==> src/rtl/riscv_pkg.sv <==
// Shared RV32I pipeline definitions: widths, NOP encoding, opcodes and fetch FSM states.
package riscv_pkg;

  localparam int unsigned XLEN = 32;
  localparam int unsigned ILEN = 32;

  localparam logic [ILEN-1:0] NOP_INSTR = 32'h0000_0013;

  localparam logic [6:0] OP_LOAD   = 7'b0000011;
  localparam logic [6:0] OP_STORE  = 7'b0100011;
  localparam logic [6:0] OP_RTYPE  = 7'b0110011;
  localparam logic [6:0] OP_IMM    = 7'b0010011;
  localparam logic [6:0] OP_BRANCH = 7'b1100011;

  typedef enum logic [1:0] {
    S_IDLE = 2'd0,
    S_REQ  = 2'd1,
    S_WAIT = 2'd2,
    S_HOLD = 2'd3
  } fetch_state_t;

  // Payload carried from fetch into the IF/ID slot.
  typedef struct packed {
    logic [ILEN-1:0] instr;
    logic [XLEN-1:0] pc;
  } fetch_pkt_t;

endpackage

==> src/rtl/if_id_reg.sv <==
// IF/ID pipeline slot: load, flush and drain, with NOP fill whenever the slot is empty.
module if_id_reg
  import riscv_pkg::*;
(
  input  logic       clk,
  input  logic       rst_n,
  input  logic       load_i,
  input  fetch_pkt_t load_pkt_i,
  input  logic       flush_i,
  input  logic       id_ready_i,
  output logic       valid_o,
  output fetch_pkt_t pkt_o
);

  logic       valid_q, valid_d;
  fetch_pkt_t pkt_q, pkt_d;

  // Flush beats load beats drain; an emptied slot always shows NOP.
  always_comb begin
    valid_d = valid_q;
    pkt_d   = pkt_q;
    if (flush_i) begin
      valid_d     = 1'b0;
      pkt_d.instr = NOP_INSTR;
    end else if (load_i) begin
      valid_d = 1'b1;
      pkt_d   = load_pkt_i;
    end else if (valid_q && id_ready_i) begin
      valid_d     = 1'b0;
      pkt_d.instr = NOP_INSTR;
    end
  end

  always_ff @(posedge clk or negedge rst_n) begin
    if (!rst_n) begin
      valid_q     <= 1'b0;
      pkt_q.instr <= NOP_INSTR;
      pkt_q.pc    <= XLEN'(0);
    end else begin
      valid_q <= valid_d;
      pkt_q   <= pkt_d;
    end
  end

  assign valid_o = valid_q;
  assign pkt_o   = pkt_q;

endmodule

==> src/rtl/fetch_stage.sv <==
// RV32I instruction-fetch stage: PC, single-outstanding imem requests, IF/ID slot.
// Optional FETCH_PERF_EN adds perf_fetched / perf_stall / perf_flush counters.
module fetch_stage
  import riscv_pkg::*;
#(
  parameter logic [XLEN-1:0] RESET_PC = 32'h0000_0000
) (
  input  logic            clk,
  input  logic            rst_n,
  output logic            imem_req_valid,
  input  logic            imem_req_ready,
  output logic [XLEN-1:0] imem_req_addr,
  input  logic            imem_rsp_valid,
  input  logic [ILEN-1:0] imem_rsp_data,
  input  logic            redirect_valid,
  input  logic [XLEN-1:0] redirect_pc,
  output logic            if_id_valid,
  output logic [ILEN-1:0] if_id_instr,
  output logic [XLEN-1:0] if_id_pc,
  input  logic            id_ready
`ifdef FETCH_PERF_EN
  ,
  output logic [31:0]     perf_fetched,
  output logic [31:0]     perf_stall,
  output logic [31:0]     perf_flush
`endif
);

  fetch_state_t    state_q, state_d;
  logic [XLEN-1:0] pc_q, pc_d;
  logic            drop_q, drop_d;
  logic [ILEN-1:0] hold_q, hold_d;

  logic            load_c;
  fetch_pkt_t      load_pkt_c;
  fetch_pkt_t      slot_pkt;
  logic            slot_free_c;
  logic [XLEN-1:0] redirect_tgt_c;

  assign slot_free_c    = !if_id_valid || id_ready;
  assign redirect_tgt_c = redirect_pc & ~XLEN'(3);
  assign imem_req_valid = (state_q == S_REQ) && !redirect_valid;
  assign imem_req_addr  = pc_q;

  // Next-state logic; a redirect overrides whatever the FSM would otherwise do.
  always_comb begin
    state_d          = state_q;
    pc_d             = pc_q;
    drop_d           = drop_q;
    hold_d           = hold_q;
    load_c           = 1'b0;
    load_pkt_c.instr = imem_rsp_data;
    load_pkt_c.pc    = pc_q;

    case (state_q)
      S_IDLE: state_d = S_REQ;
      S_REQ: begin
        if (imem_req_valid && imem_req_ready) state_d = S_WAIT;
      end
      S_WAIT: begin
        if (imem_rsp_valid) begin
          if (drop_q) begin
            drop_d  = 1'b0;
            state_d = S_REQ;
          end else if (slot_free_c) begin
            load_c  = 1'b1;
            pc_d    = pc_q + XLEN'(4);
            state_d = S_REQ;
          end else begin
            hold_d  = imem_rsp_data;
            state_d = S_HOLD;
          end
        end
      end
      S_HOLD: begin
        if (id_ready) begin
          load_c           = 1'b1;
          load_pkt_c.instr = hold_q;
          pc_d             = pc_q + XLEN'(4);
          state_d          = S_REQ;
        end
      end
      default: state_d = S_IDLE;
    endcase

    if (redirect_valid) begin
      pc_d   = redirect_tgt_c;
      load_c = 1'b0;
      hold_d = ILEN'(0);
      case (state_q)
        S_WAIT: begin
          drop_d  = !imem_rsp_valid;
          state_d = imem_rsp_valid ? S_REQ : S_WAIT;
        end
        S_HOLD:  state_d = S_REQ;
        default: ;
      endcase
    end
  end

  always_ff @(posedge clk or negedge rst_n) begin
    if (!rst_n) begin
      state_q <= S_IDLE;
      pc_q    <= RESET_PC;
      drop_q  <= 1'b0;
      hold_q  <= ILEN'(0);
    end else begin
      state_q <= state_d;
      pc_q    <= pc_d;
      drop_q  <= drop_d;
      hold_q  <= hold_d;
    end
  end

  if_id_reg u_if_id_reg (
    .clk        (clk),
    .rst_n      (rst_n),
    .load_i     (load_c),
    .load_pkt_i (load_pkt_c),
    .flush_i    (redirect_valid),
    .id_ready_i (id_ready),
    .valid_o    (if_id_valid),
    .pkt_o      (slot_pkt)
  );

  assign if_id_instr = slot_pkt.instr;
  assign if_id_pc    = slot_pkt.pc;

`ifdef FETCH_PERF_EN
  logic [31:0] perf_fetched_q, perf_stall_q, perf_flush_q;

  // Free-running event counters; wrap naturally at 2^32.
  always_ff @(posedge clk or negedge rst_n) begin
    if (!rst_n) begin
      perf_fetched_q <= 32'd0;
      perf_stall_q   <= 32'd0;
      perf_flush_q   <= 32'd0;
    end else begin
      if (load_c)             perf_fetched_q <= perf_fetched_q + 32'd1;
      if (state_q == S_HOLD)  perf_stall_q   <= perf_stall_q + 32'd1;
      if (redirect_valid)     perf_flush_q   <= perf_flush_q + 32'd1;
    end
  end

  assign perf_fetched = perf_fetched_q;
  assign perf_stall   = perf_stall_q;
  assign perf_flush   = perf_flush_q;
`endif

endmodule

==> config.mk <==
export PLATFORM = ihp-sg13g2
export DESIGN_NAME = fetch_stage
export DESIGN_NICKNAME = d
export VERILOG_FILES = /design/src/rtl/riscv_pkg.sv /design/src/rtl/if_id_reg.sv /design/src/rtl/fetch_stage.sv
export SDC_FILE = /design/constraint.sdc
export NUM_CORES = 1
export LEC_CHECK = 0
export BUFFER_PORTS_ARGS = -buffer_cell sg13g2_buf_2
export CELL_PAD_IN_SITES_DETAIL_PLACEMENT = 1
export CELL_PAD_IN_SITES_GLOBAL_PLACEMENT = 2
export CORE_ASPECT_RATIO = 0.9
export CORE_MARGIN = 18
export CORE_UTILIZATION = 36
export CTS_BUF_LIST = sg13g2_buf_16
export DETAILED_ROUTE_END_ITERATION = 7
export PLACE_DENSITY = 0.86
export SLEW_MARGIN = 20
export SYNTH_ARGS = -nofsm -noshare
export SYNTH_HDL_FRONTEND = slang
export SYNTH_HIERARCHICAL = 1
export SYNTH_SLANG_ARGS = --single-unit
==> constraint.sdc <==
create_clock -name clk -period 1.8 [get_ports clk]
set_input_delay 0.09 -clock clk [delete_from_list [all_inputs] [get_ports clk]]
set_output_delay 0.09 -clock clk [all_outputs]
set_load 0.03 [all_outputs]
# Word-level counts from Yosys, hierarchy flattened
# Cells that the tools add are included.
[totals]
regBits = 132
output_inout_bits = 98
[op_classes]
addsub = 1
mux = 38
bitwise_logic = 1
eq_ne = 9
reduce_logical = 15
[ops]
columns = ["operator", "count"]
rows = [
  ["32-bit 2-to-1 mux", 15],
  ["32-bit case mux with 2 select lines", 1],
  ["32-bit by 3-bit adder with 32-bit output, second input constant", 1],
  ["2-bit 2-to-1 mux", 7],
  ["1-bit 2-to-1 mux", 12],
  ["3-bit inequality test, second input constant", 4],
  ["2-bit case mux with 4 select lines", 1],
  ["3-bit nonzero test", 2],
  ["5-bit AND reduction", 1],
  ["2-bit == test, second input constant", 2],
  ["2-bit inequality test, second input constant", 2],
  ["2-bit case mux with 2 select lines", 1],
  ["4-bit AND reduction", 1],
  ["2-bit nonzero test", 2],
  ["1-bit logical AND", 3],
  ["1-bit logical NOT", 3],
  ["2-bit by 1-bit == test with 1-bit output, second input constant", 1],
  ["2-bit logical NOT", 1],
  ["1-bit case mux with 2 select lines", 1],
  ["2-bit AND reduction", 1],
  ["1-bit logical OR", 1],
  ["1-bit inverter", 1],
]

# Logic depth before layout (Yosys ltp)
# Gate-level depths: netlist (run 1).
[depth]
depth_word = 9
depth_mapped = 11
depth_no_buf = 6

# Hierarchy
# The synthesis (run 1) kept the hierarchy.
[by_module_without_submodules]
columns = ["module", "area_each_um2", "cells_each", "instances"]
rows = [
  ["fetch_stage", 6921.8, 445, 1],
  ["if_id_reg", 5003.0, 219, 1],
]

# Worst setup path after synthesis (run 1)
# No wires, ideal clock.
[synth_path]
path_kind = "flip-flop to flip-flop"
from = "register u_if_id_reg.valid_q, in the netlist u_if_id_reg/valid_o"
to = "register u_if_id_reg.pkt_q, in the netlist u_if_id_reg/pkt_o[10]"
setup_time_ps = 122
stages_incl_launch_ff = 10
path_buffers = 4
slack_ps = 316
t_arrival_ps = 1361
path_cell_list = "dfrbpq_1 or2_1 a221oi_1 buf_2 buf_2 nor2b_1 nor2b_2 buf_8 buf_16 mux2_1"
[synth_between]
elab_chain_cells = 8
[synth_rtl]
columns = ["element", "line", "text"]
rows = [
  ["from (decl)", "if_id_reg.sv:15", "logic valid_q, valid_d;"],
  ["from (signal assigned)", "if_id_reg.sv:40", "valid_q <= valid_d;"],
  ["1-bit logical NOT", "fetch_stage.sv:40", "assign slot_free_c = !if_id_valid || id_ready;"],
  ["1-bit logical OR", "fetch_stage.sv:40", ""],
  ["1-bit 2-to-1 mux", "fetch_stage.sv:65", "end else if (slot_free_c) begin"],
  ["1-bit 2-to-1 mux", "fetch_stage.sv:62", "if (drop_q) begin"],
  ["1-bit 2-to-1 mux", "fetch_stage.sv:61", "if (imem_rsp_valid) begin"],
  ["1-bit case mux with 2 select lines", "fetch_stage.sv:55", "case (state_q)"],
  ["1-bit 2-to-1 mux", "fetch_stage.sv:86", "if (redirect_valid) begin"],
  ["named net load_c", "fetch_stage.sv:34", "logic load_c;"],
  ["2-bit AND reduction (no source line)", "-", ""],
  ["to (signal assigned)", "if_id_reg.sv:41", "pkt_q <= pkt_d;"],
  ["to (decl)", "if_id_reg.sv:16", "fetch_pkt_t pkt_q, pkt_d;"],
]
# The timed path passes the listed nets, and every way through them passes these cells.
# A chain may end at the register's enable or synchronous reset.

# Worst setup path in the final report (run 1)
[layout_path]
from = "input port imem_rsp_valid"
to = "register u_if_id_reg.pkt_q, in the netlist u_if_id_reg/pkt_o[48]"
[layout_between]
elab_chain_cells = 5
word_cells_on_any_way = 6
cone_classes = "5 x mux; 1 x reduce/logical"
[layout_rtl]
columns = ["element", "line", "text"]
rows = [
  ["from (decl)", "fetch_stage.sv:13", "input logic imem_rsp_valid,"],
  ["1-bit 2-to-1 mux (*)", "fetch_stage.sv:61", ""],
  ["1-bit case mux with 2 select lines (*)", "fetch_stage.sv:55", ""],
  ["1-bit 2-to-1 mux (*)", "fetch_stage.sv:86", ""],
  ["named net load_c", "fetch_stage.sv:34", ""],
  ["32-bit 2-to-1 mux", "if_id_reg.sv:25", "end else if (load_i) begin"],
  ["32-bit 2-to-1 mux", "if_id_reg.sv:22", "if (flush_i) begin"],
]
# The timed path passes the listed nets; every way through them passes the cells marked *.

==> results of run 1 <==
[layout make-up]
class                      count  area (um^2)
timing repair buffer         315         3161
multi-input combinational    445         4712
sequential                   130         6369
clock buffer                  49         2223
clock inverter                 2        10.89
tie                            4        29.03
inverter                       9        48.99
fill                        2063        16020
[worst register-to-register path: cells and delay by family (launching register included)]
kind | cells | stage delay (ns)
AOI/OAI and AO/OA | 2 | 0.25
and+or+nand+nor | 4 | 0.42
buffers and inverters | 4 | 0.60
DFF | 1 | 0.22
[stage by stage]
stage	setup slack [ns]	instances	utilization, %	total power, mW	hold slack (ns)
finish	0.1539	954	50.81	11.12	0.02320
CTS	0.1068	953	50.78	11.16	0.004560
floorplan	0.3164	667	-	5.334	0.1616
global route	0.03840	954	50.81	11.42	0.009075
global placement	0.2446	841	40.87	5.797	0.2560
detailed placement	0.1530	841	40.87	5.820	0.2592
[flip-flops by register name (all words and copies together) (netlist names)]
register and flops:
drop_q 1, hold_q 32, u_if_id_reg/valid_o 1, imem_req_addr 30, u_if_id_reg/pkt_o 64, state_q 2
[worst max path at each step]
stage                     slack [ns]                     to           startpoint
final                           0.15  u_if_id_reg/pkt_o[48]       imem_rsp_valid
after global routing            0.04  u_if_id_reg/pkt_o[48]           state_q[0]
after CTS                       0.11  u_if_id_reg/pkt_o[48]           state_q[0]
after detailed placement        0.15  u_if_id_reg/pkt_o[49]           state_q[0]
after global placement          0.24      imem_req_addr[23]           state_q[0]
after floorplan                 0.32  u_if_id_reg/pkt_o[10]  u_if_id_reg/valid_o
[cell usage in the layout (no fill, tap or decap), drive strengths merged]
master	instances
xnor2	6
a22oi	32
mux2	67
o21ai	27
a21o	3
inv	11
or4	3
xor2	17
or2	2
buf	303
nand4	16
nand3b	4
and4	1
nor3	1
nor4	7
and3	2
nand2	99
dfrbpq	130
dlygate4sd3	61
tielo	4
nor2b	36
nor2	42
a21oi	38
and2	12
nand2b	7
nand3	20
or3	2
a221oi	1
[where the power goes]
group,switching [mW],internal [mW]
Combinational,0.711,0.574
Clock,1.30,3.94
Sequential,0.179,4.42
Total,2.19,8.93
[what timing repair did]
action / 4_1_cts / 5_1_grt
gates resized for setup: 0 / 0
hold buffers: 61 / 0
setup endpoints to repair: 0 / 2
setup buffers: 0 / 1
hold endpoints to repair: 61 / 0
[metal layers]
metal / part of all wire (%) / wire length [um]
Metal4: 0.50 / 141
Metal5: 0.0035 / 1
Metal3: 44 / 12480
Metal2: 55 / 15740
[logic make-up (layout without fill, tap and decap cells)]
family	Yosys count	in the layout	share of synthesized area [%]
AO/OA/AOI/OAI	101	101	8.297
XOR/XNOR	23	23	2.800
other	1	4	0.06086
multiplexers	67	67	10.19
flip-flops	130	130	53.41
AND/OR/NAND/NOR	254	254	18.21
buffers and inverters	88	375	7.029
==> results.py, run 1 <==
metrics = {
    "outcome": {
        "status": "finished with violations",
        "violations": "max-fanout violations",
    },
    "critical_path": {
        "crit_path_cell_trace": "dlygate4sd3_1 -> buf_2 -> nand2b_1 -> a221oi_1 -> buf_2 -> nor2b_1 -> buf_2 -> buf_2 -> buf_1 -> nor2b_1 -> a22oi_1 -> nor2_1",
        "required_ns": 1.96,
        "rr_endpoint": "u_if_id_reg/pkt_o[48]",
        "slowest_delay_ns": 0.36,
        "cp_top_family": "buffers and inverters",
        "r2r_cells": 10,
        "cpMostUsedCell": "buf_2",
        "critPathSlowestCell": "dlygate4sd3_1",
        "cp-end-kind": "flop",
        "crit_cells": 12,
        "worst-endpoint-arrival_ns": 1.81,
        "r2r-start": "state_q[0]",
        "r2r_slack_ns": 0.17,
        "path_max_fanout": 8,
        "crit_buf_inv": 6,
        "start_kind": "input port",
        "path_class": "input port to flop",
    },
    "cts": {
        "htreeDepth": 5,
        "clk_path_buf_depth": 3,
        "clk-insertion-delay-late_ns": 0.28,
        "cts_root_buffer": "buf_16",
        "cts_tree": "done",
        "cts_num_sinks": 130,
        "clkTransAtPathRegs_ns": 0.02,
        "cts-buffers-inserted": 49,
    },
    "synthesis": {
        "ys_ff_latch": 130,
        "yosysTopAreaCellShare_pct": 53.41,
        "ys_types": 35,
        "synth_top_flop_cell": "dfrbpq_1",
        "syn_inst": 664,
        "synthTopCellsByCount": "dfrbpq_1 (130), nand2_1 (98), mux2_1 (67), buf_1 (58), nor2_1 (42)",
        "synth_area_leader_cell": "dfrbpq_1",
        "syn_area_um2": 11930,
        "yosysWarnings": 4,
        "seq_area_frac_synth_pct": 53.41,
        "syn_area_per_cell_um2": 17.96,
        "synthTopCellsByArea": "dfrbpq_1 (53%), mux2_1 (10%), nand2_1 (6.0%), buf_1 (3.5%), a22oi_1 (2.9%)",
        "post-synth-top-count-cell": "dfrbpq_1",
    },
    "sta": {
        "post-route-period-util_pct": 91.45,
        "finalHoldViolCount": 0,
        "fmax_mhz": 607.5,
        "post-route-min-period_ns": 1.646,
        "fin_tns_setup_ns": 0,
        "setup_violations": 0,
        "drv_fanout": 1,
        "finClkSkew_ns": 0.004810,
        "rsz0062_at_grt": "no",
        "max_slew_margin_pct": 82.39,
        "worst_slew_pin_slew_ns": 0.4416,
        "finalMaxSlewViolations": 0,
    },
    "die": {
        "boundaryPins": 168,
        "die_y_um": 208.7,
        "core_area_um2": 32580,
        "fp.dieArea_um2": 47550,
        "rows": 45,
        "tap_cells": 0,
        "initial_core_util_pct": 36.61,
        "die_x_um": 227.9,
    },
    "route": {
        "wirelength_um": 28360,
        "ant_nets": 0,
        "drtPass1Iterations": 4,
        "vias": 5486,
        "dr.first_iter.drc_count": 258,
        "drc_errors": 0,
        "wire_per_inst_um": 29.73,
        "viasPerCell": 5.751,
    },
    "hold_path": {
        "whs_path_depth": 2,
        "hold_start": "redirect_pc[24]",
        "hp-class": "input port to flop",
        "min_to": "imem_req_addr[24]",
    },
    "placed_design": {
        "dp_hpwl_um": 20680,
        "port-buffer-count": 163,
        "gp_congestion": 0.5627,
        "dpl-instance-area_um2": 13310,
    },
    "grt": {
        "use_metal4_pct": 0,
        "track_usage_pct": 7.990,
        "grt_pass1_wl_um": 43710,
        "grt_busiest_layer": "Metal2",
        "grt_max_degree": 17,
        "grt-ovfl-total": 0,
        "groute.layer.metal2.usage_pct": 20.02,
        "grt_pass1_vias": 6112,
        "antenna_found_initial": 0,
        "use_metal3_pct": 12.75,
    },
    "cells_and_area": {
        "drive_above_1_share_pct": 23.90,
        "final_nets": 1024,
        "fin_area_um2": 16550,
        "num_antenna_cells": 0,
        "area_growth_pct": 38.80,
    },
    "power_and_ir_drop": {
        "p_leak_nw": 1063,
        "p_per_area_nw_per_um2": 672.0,
        "peakVddDrop_uv": 19760,
    },
    "run": {
        "maxCapViolations": 0,
    },
}
Power figures use the tool's default switching activity.
==> inputs of run 2 (changes only) <==
==> constraint.sdc (replaced) <==
create_clock -name clk -period 1.83 [get_ports clk]
set_input_delay 0.0915 -clock clk [delete_from_list [all_inputs] [get_ports clk]]
set_output_delay 0.0915 -clock clk [all_outputs]
set_load 0.03 [all_outputs]
==> results.py, run 2 (same netlist as run 1, synthesis figures left out) <==
metrics = {
    "route": {
        "wirelength_um": 28480,
        "dr.first_iter.drc_count": 210,
        "drc_errors": 0,
        "wl_metal4_um": 81,
        "viasPerCell": 5.775,
        "ant_nets": 0,
        "drtPass1Iterations": 4,
        "routed-wl-metal3_um": 12350,
        "vias": 5486,
        "wire_per_inst_um": 29.98,
        "wl_metal2_um": 16040,
    },
    "die": {
        "initial_core_util_pct": 36.61,
        "fp.dieArea_um2": 47550,
        "die_y_um": 208.7,
        "core_area_um2": 32580,
        "die_x_um": 227.9,
        "boundaryPins": 168,
        "rows": 45,
        "tap_cells": 0,
    },
    "cells_and_area": {
        "nFillCells": 2068,
        "largest_reg_flops": 64,
        "final_cell_mix": "buf_2 (173), dfrbpq_1 (130), nand2_1 (98)",
        "seq_area_um2": 6369,
        "num_antenna_cells": 0,
        "drive_above_1_share_pct": 24.00,
        "final_nets": 1020,
        "area_growth_pct": 38.55,
        "multi_input_area_um2": 4712,
        "final_cells": 950,
        "final_common_cell": "buf_2",
    },
    "grt": {
        "grt_pass1_wl_um": 43680,
        "track_usage_pct": 8.023,
        "antenna_found_initial": 0,
        "grt-ovfl-total": 0,
        "grt_pass1_vias": 6046,
        "grt_max_degree": 17,
    },
    "sta": {
        "post-route-min-period_ns": 1.675,
        "max_slew_margin_pct": 81.55,
        "setup_violations": 0,
        "post-route-period-util_pct": 91.52,
        "finalMaxSlewViolations": 0,
        "layout_setup_ws_ns": 0.1551,
        "worst_slew_pin_slew_ns": 0.4625,
        "fmax_mhz": 597.1,
        "finalHoldViolCount": 0,
        "finClkSkew_ns": 0.006667,
        "fin_tns_setup_ns": 0,
        "rsz0062_at_grt": "no",
        "drv_fanout": 1,
    },
    "cts": {
        "htreeDepth": 5,
        "clkTransAtPathRegs_ns": 0.02,
        "cts_tree": "done",
        "cts-buffers-inserted": 49,
        "clk_path_buf_depth": 3,
        "cts_root_buffer": "buf_16",
        "clk-insertion-delay-late_ns": 0.29,
        "cts_setup_buffers": 0,
        "cts_num_sinks": 130,
    },
    "critical_path": {
        "path_max_fanout": 8,
        "critPathSlowestCell": "dfrbpq_1",
        "required_ns": 1.98,
        "slowest_delay_ns": 0.23,
        "path_class": "flop to flop",
        "crit_path_cell_trace": "or2_1 -> a221oi_1 -> buf_1 -> buf_1 -> nand4_1 -> xor2_1 -> o21ai_1",
        "start_kind": "flop",
        "worst-endpoint-arrival_ns": 1.83,
        "cpMostUsedCell": "buf_1",
        "cp-end-kind": "flop",
    },
    "outcome": {
        "violations": "max-fanout violations",
        "status": "finished with violations",
    },
    "power_and_ir_drop": {
        "p_sw_mw": 2.167,
        "power_frac_clock_pct": 47.1,
        "intPower_mw": 8.780,
        "netSwitchingFraction_pct": 19.79,
        "p_leak_nw": 1065,
        "p_comb_share_pct": 11.6,
        "peakVddDrop_uv": 9705,
        "power_frac_seq_pct": 41.3,
        "p_per_area_nw_per_um2": 662.6,
    },
    "placed_design": {
        "gp_congestion": 0.5593,
        "dp_cells": 838,
        "dp_hpwl_um": 20480,
        "place_ws_ns": 0.1970,
        "port-buffer-count": 163,
    },
    "hold_path": {
        "hp-class": "input port to flop",
    },
    "run": {
        "maxCapViolations": 0,
    },
}
run 2: cell count changes in the layout (fill, tap and decap cells not counted), sizes merged:
| cell | before | now |
|---|---|---|
| buf | 303 | 299 |
run 2: area by class of cell:
cell class | instances | share of cell area, %
Sequential cell | 130 | 38.54
Multi-Input combinational cell | 445 | 28.52
Timing Repair Buffer | 311 | 18.95
Clock buffer | 49 | 13.45
Inverter | 9 | 0.2965
Tie cell | 4 | 0.1757
Clock inverter | 2 | 0.06588
run 2: worst max-delay path: cells and delay by family, from the launching register on:
| kind | cells | cell delay [ns] |
|---|---|---|
| AOI/OAI and AO/OA | 2 | 0.32 |
| xor gates and xnor gates | 1 | 0.16 |
| buffers and inverters | 2 | 0.46 |
| DFF | 1 | 0.23 |
| and+or+nand+nor | 2 | 0.38 |
run 2: per-stage QoR:
stage                     area [um^2]  total power, mW  hold WS (ns)  utilization [%]
after floorplan                 11950            5.247        0.1631                -
after global placement          13290            5.702        0.2595            40.81
after detailed placement        13290            5.725        0.2603            40.81
after CTS                       16520            10.99      0.001872            50.72
after global routing            16520            11.25      0.007674            50.72
final                           16520            10.95       0.01928            50.72
run 2: power by group through the flow:
stage	Clock (mW)	Combinational (mW)	Sequential [mW]
5_1_grt	5.33	1.36	4.56
2_1_floorplan	0	0.480	4.77
3_5_place_dp	0	1.19	4.53
4_1_cts	5.19	1.28	4.52
6_report	5.16	1.27	4.52
3_3_place_gp	0	1.17	4.53
run 2: worst paths after layout:
| path | from | end | slack, ns | depth (start not counted) |
|---|---|---|---|---|
| setup / recovery | state_q[0] | imem_req_addr[21] | 0.16 | 7 |
| hold / removal | redirect_pc[27] | imem_req_addr[27] | 0.02 | 3 |
| setup reg to reg | state_q[0] | imem_req_addr[21] | 0.16 | 7 |
| hold reg to reg | hold_q[11] | hold_q[11] | 0.30 | 2 |
| max in group asynchronous | rst_n | u_if_id_reg/pkt_o[42] | 1.08 | 4 |
| min in group asynchronous | rst_n | u_if_id_reg/pkt_o[26] | 0.08 | 1 |
run 2: layer usage:
metal	vias to the layer above	global-route usage [%]	part of all wire (%)
Metal1	2924	-	-
Metal2	2537	20.27	56
Metal3	23	12.67	43
Metal4	2	0	0.28
Metal5	-	0	0.011
run 2: repair_timing:
item,CTS,global route
hold buffers,61,0
endpoints found under the setup margin,0,0
hold endpoints to repair,61,0
resized for setup,0,0
==> inputs of run 3 (changes only) <==
--- a/config.mk
+++ b/config.mk
@@ -5,14 +5,14 @@
 export SDC_FILE = /design/constraint.sdc
 export NUM_CORES = 1
 export LEC_CHECK = 0
-export BUFFER_PORTS_ARGS = -buffer_cell sg13g2_buf_2
 export CELL_PAD_IN_SITES_DETAIL_PLACEMENT = 1
 export CELL_PAD_IN_SITES_GLOBAL_PLACEMENT = 2
 export CORE_ASPECT_RATIO = 0.9
 export CORE_MARGIN = 18
-export CORE_UTILIZATION = 36
+export CORE_UTILIZATION = 41
 export CTS_BUF_LIST = sg13g2_buf_16
 export DETAILED_ROUTE_END_ITERATION = 7
+export DONT_BUFFER_PORTS = 1
 export PLACE_DENSITY = 0.86
 export SLEW_MARGIN = 20
 export SYNTH_ARGS = -nofsm -noshare
==> results.py, run 3 (same netlist as run 1, synthesis figures left out) <==
metrics = {
    "outcome": {
        "status": "finished with violations",
        "violations": "negative hold slack, max-fanout violations",
    },
    "route": {
        "viasPerCell": 6.704,
        "wl_metal4_um": 809,
        "vias": 5497,
        "drc_errors": 0,
        "wl_metal2_um": 17630,
        "wire_per_inst_um": 37.11,
        "wirelength_um": 30430,
        "dr.first_iter.drc_count": 311,
        "ant_nets": 0,
        "routed-wl-metal3_um": 11990,
        "drtPass1Iterations": 4,
    },
    "critical_path": {
        "path_class": "flop to flop",
        "path_max_fanout": 8,
        "cp-end-kind": "flop",
        "required_ns": 1.99,
        "worst-endpoint-arrival_ns": 1.89,
        "start_kind": "flop",
        "r2r_slack_ns": 0.10,
    },
    "sta": {
        "layout_setup_ws_ns": 0.1033,
        "finalMaxSlewViolations": 0,
        "max_slew_margin_pct": 81.53,
        "finClkSkew_ns": 0.005769,
        "drv_fanout": 1,
        "finalHoldViolCount": 120,
        "setup_violations": 0,
        "post-route-period-util_pct": 94.36,
        "post-route-min-period_ns": 1.727,
        "fmax_mhz": 579.1,
        "hold_slack_ns": -0.1207,
        "worst_slew_pin_slew_ns": 0.4632,
    },
    "power_and_ir_drop": {
        "p_sw_mw": 2.091,
        "p_comb_share_pct": 6.1,
        "intPower_mw": 8.587,
        "power_frac_seq_pct": 45.5,
        "netSwitchingFraction_pct": 19.58,
        "p_per_area_nw_per_um2": 680.1,
        "power_frac_clock_pct": 48.4,
        "p_leak_nw": 871.8,
        "peakVddDrop_uv": 7499,
    },
    "cells_and_area": {
        "fin_area_um2": 15700,
        "final_common_cell": "dfrbpq_1",
        "num_antenna_cells": 0,
        "final_cell_mix": "dfrbpq_1 (130), dlygate4sd3_1 (107), nand2_1 (98)",
        "final_cells": 820,
        "largest_reg_flops": 64,
        "drive_above_1_share_pct": 7.927,
        "area_growth_pct": 31.66,
        "final_nets": 890,
    },
    "cts": {
        "cts_tree": "done",
        "clkTransAtPathRegs_ns": 0.02,
        "clk-insertion-delay-late_ns": 0.28,
        "cts_root_buffer": "buf_16",
        "cts_num_sinks": 130,
        "clk_path_buf_depth": 3,
        "htreeDepth": 5,
        "cts-buffers-inserted": 49,
    },
    "placed_design": {
        "dp_hpwl_um": 18550,
        "dpl-instance-area_um2": 11640,
        "gp_congestion": 0.5298,
        "port-buffer-count": 0,
        "dp_cells": 652,
        "place_ws_ns": 0.02869,
    },
    "hold_path": {
        "hp-class": "input port to flop",
    },
    "die": {
        "die_x_um": 215.8,
        "tap_cells": 0,
        "core_area_um2": 28500,
        "die_y_um": 197.8,
        "fp.dieArea_um2": 42680,
        "boundaryPins": 168,
        "rows": 42,
        "initial_core_util_pct": 41.84,
    },
    "grt": {
        "grt-ovfl-total": 0,
        "grt_max_degree": 137,
        "track_usage_pct": 9.120,
        "antenna_found_initial": 0,
        "grt_pass1_vias": 5598,
        "grt_pass1_wl_um": 44380,
    },
    "run": {
        "maxCapViolations": 0,
    },
}
run 3: area by class of cell:
| cell class | instances | area, um^2 |
|---|---|---|
| fillers | 1702 | 12800 |
| flip-flops and latches | 130 | 6369 |
| multi-input cells | 445 | 4716 |
| repair buffers | 181 | 2306 |
| clock buffers | 49 | 2223 |
| inverters | 9 | 48.99 |
| tie cells | 4 | 29.03 |
| clock inverters | 2 | 10.89 |
run 3: power groups by stage:
stage          logic, mW  clock network (mW)  registers, mW
4_1_cts            0.622                5.18           4.87
6_report           0.653                5.17           4.86
2_1_floorplan      0.480                   0           4.77
3_3_place_gp       0.469                   0           4.87
5_1_grt            0.702                5.32           4.90
3_5_place_dp       0.495                   0           4.88
run 3: routing by layer:
metal   track usage (%)  vias up  share of wire, %
Metal5                0        -                 0
Metal4           0.1529        0               2.7
Metal3            12.90      136                39
Metal2            24.59     2699                58
Metal1                -     2662                 -
run 3: critical path: stages (launching register included):
cell           delay, ns
dfrbpq_1            0.18
buf_2               0.17
nand2b_1            0.12
nor2_1              0.09
and3_2              0.25
buf_1               0.20
nand2_1             0.11
a21oi_1             0.10
dlygate4sd3_1       0.39
run 3: worst paths after layout:
check | from | end | cells after the start
min in group asynchronous | rst_n | u_if_id_reg/pkt_o[5] | 0
setup reg to reg | u_if_id_reg/valid_o | hold_q[10] | 8
hold reg to reg | drop_q | drop_q | 2
max in group asynchronous | rst_n | u_if_id_reg/pkt_o[31] | 3
hold / removal | redirect_valid | u_if_id_reg/pkt_o[45] | 1
setup / recovery | u_if_id_reg/valid_o | hold_q[10] | 8
run 3: through the flow:
| step | util, % | TNS (ns) | power (mW) |
|---|---|---|---|
| 4_1_cts | 53.65 | 0 | 10.67 |
| 3_3_place_gp | 40.83 | 0 | 5.342 |
| 6_report | 55.09 | 0 | 10.68 |
| 3_5_place_dp | 40.83 | 0 | 5.380 |
| 5_1_grt | 55.09 | -0.01308 | 10.93 |
| 2_1_floorplan | - | 0 | 5.247 |
run 3: what timing repair did:
item / 4_1_cts / 5_1_grt
hold buffers: 87 / 20
gates resized for setup: 0 / 7
endpoints found under the setup margin: 0 / 49
endpoints found under the hold margin: 132 / 38
setup buffers: 0 / 0
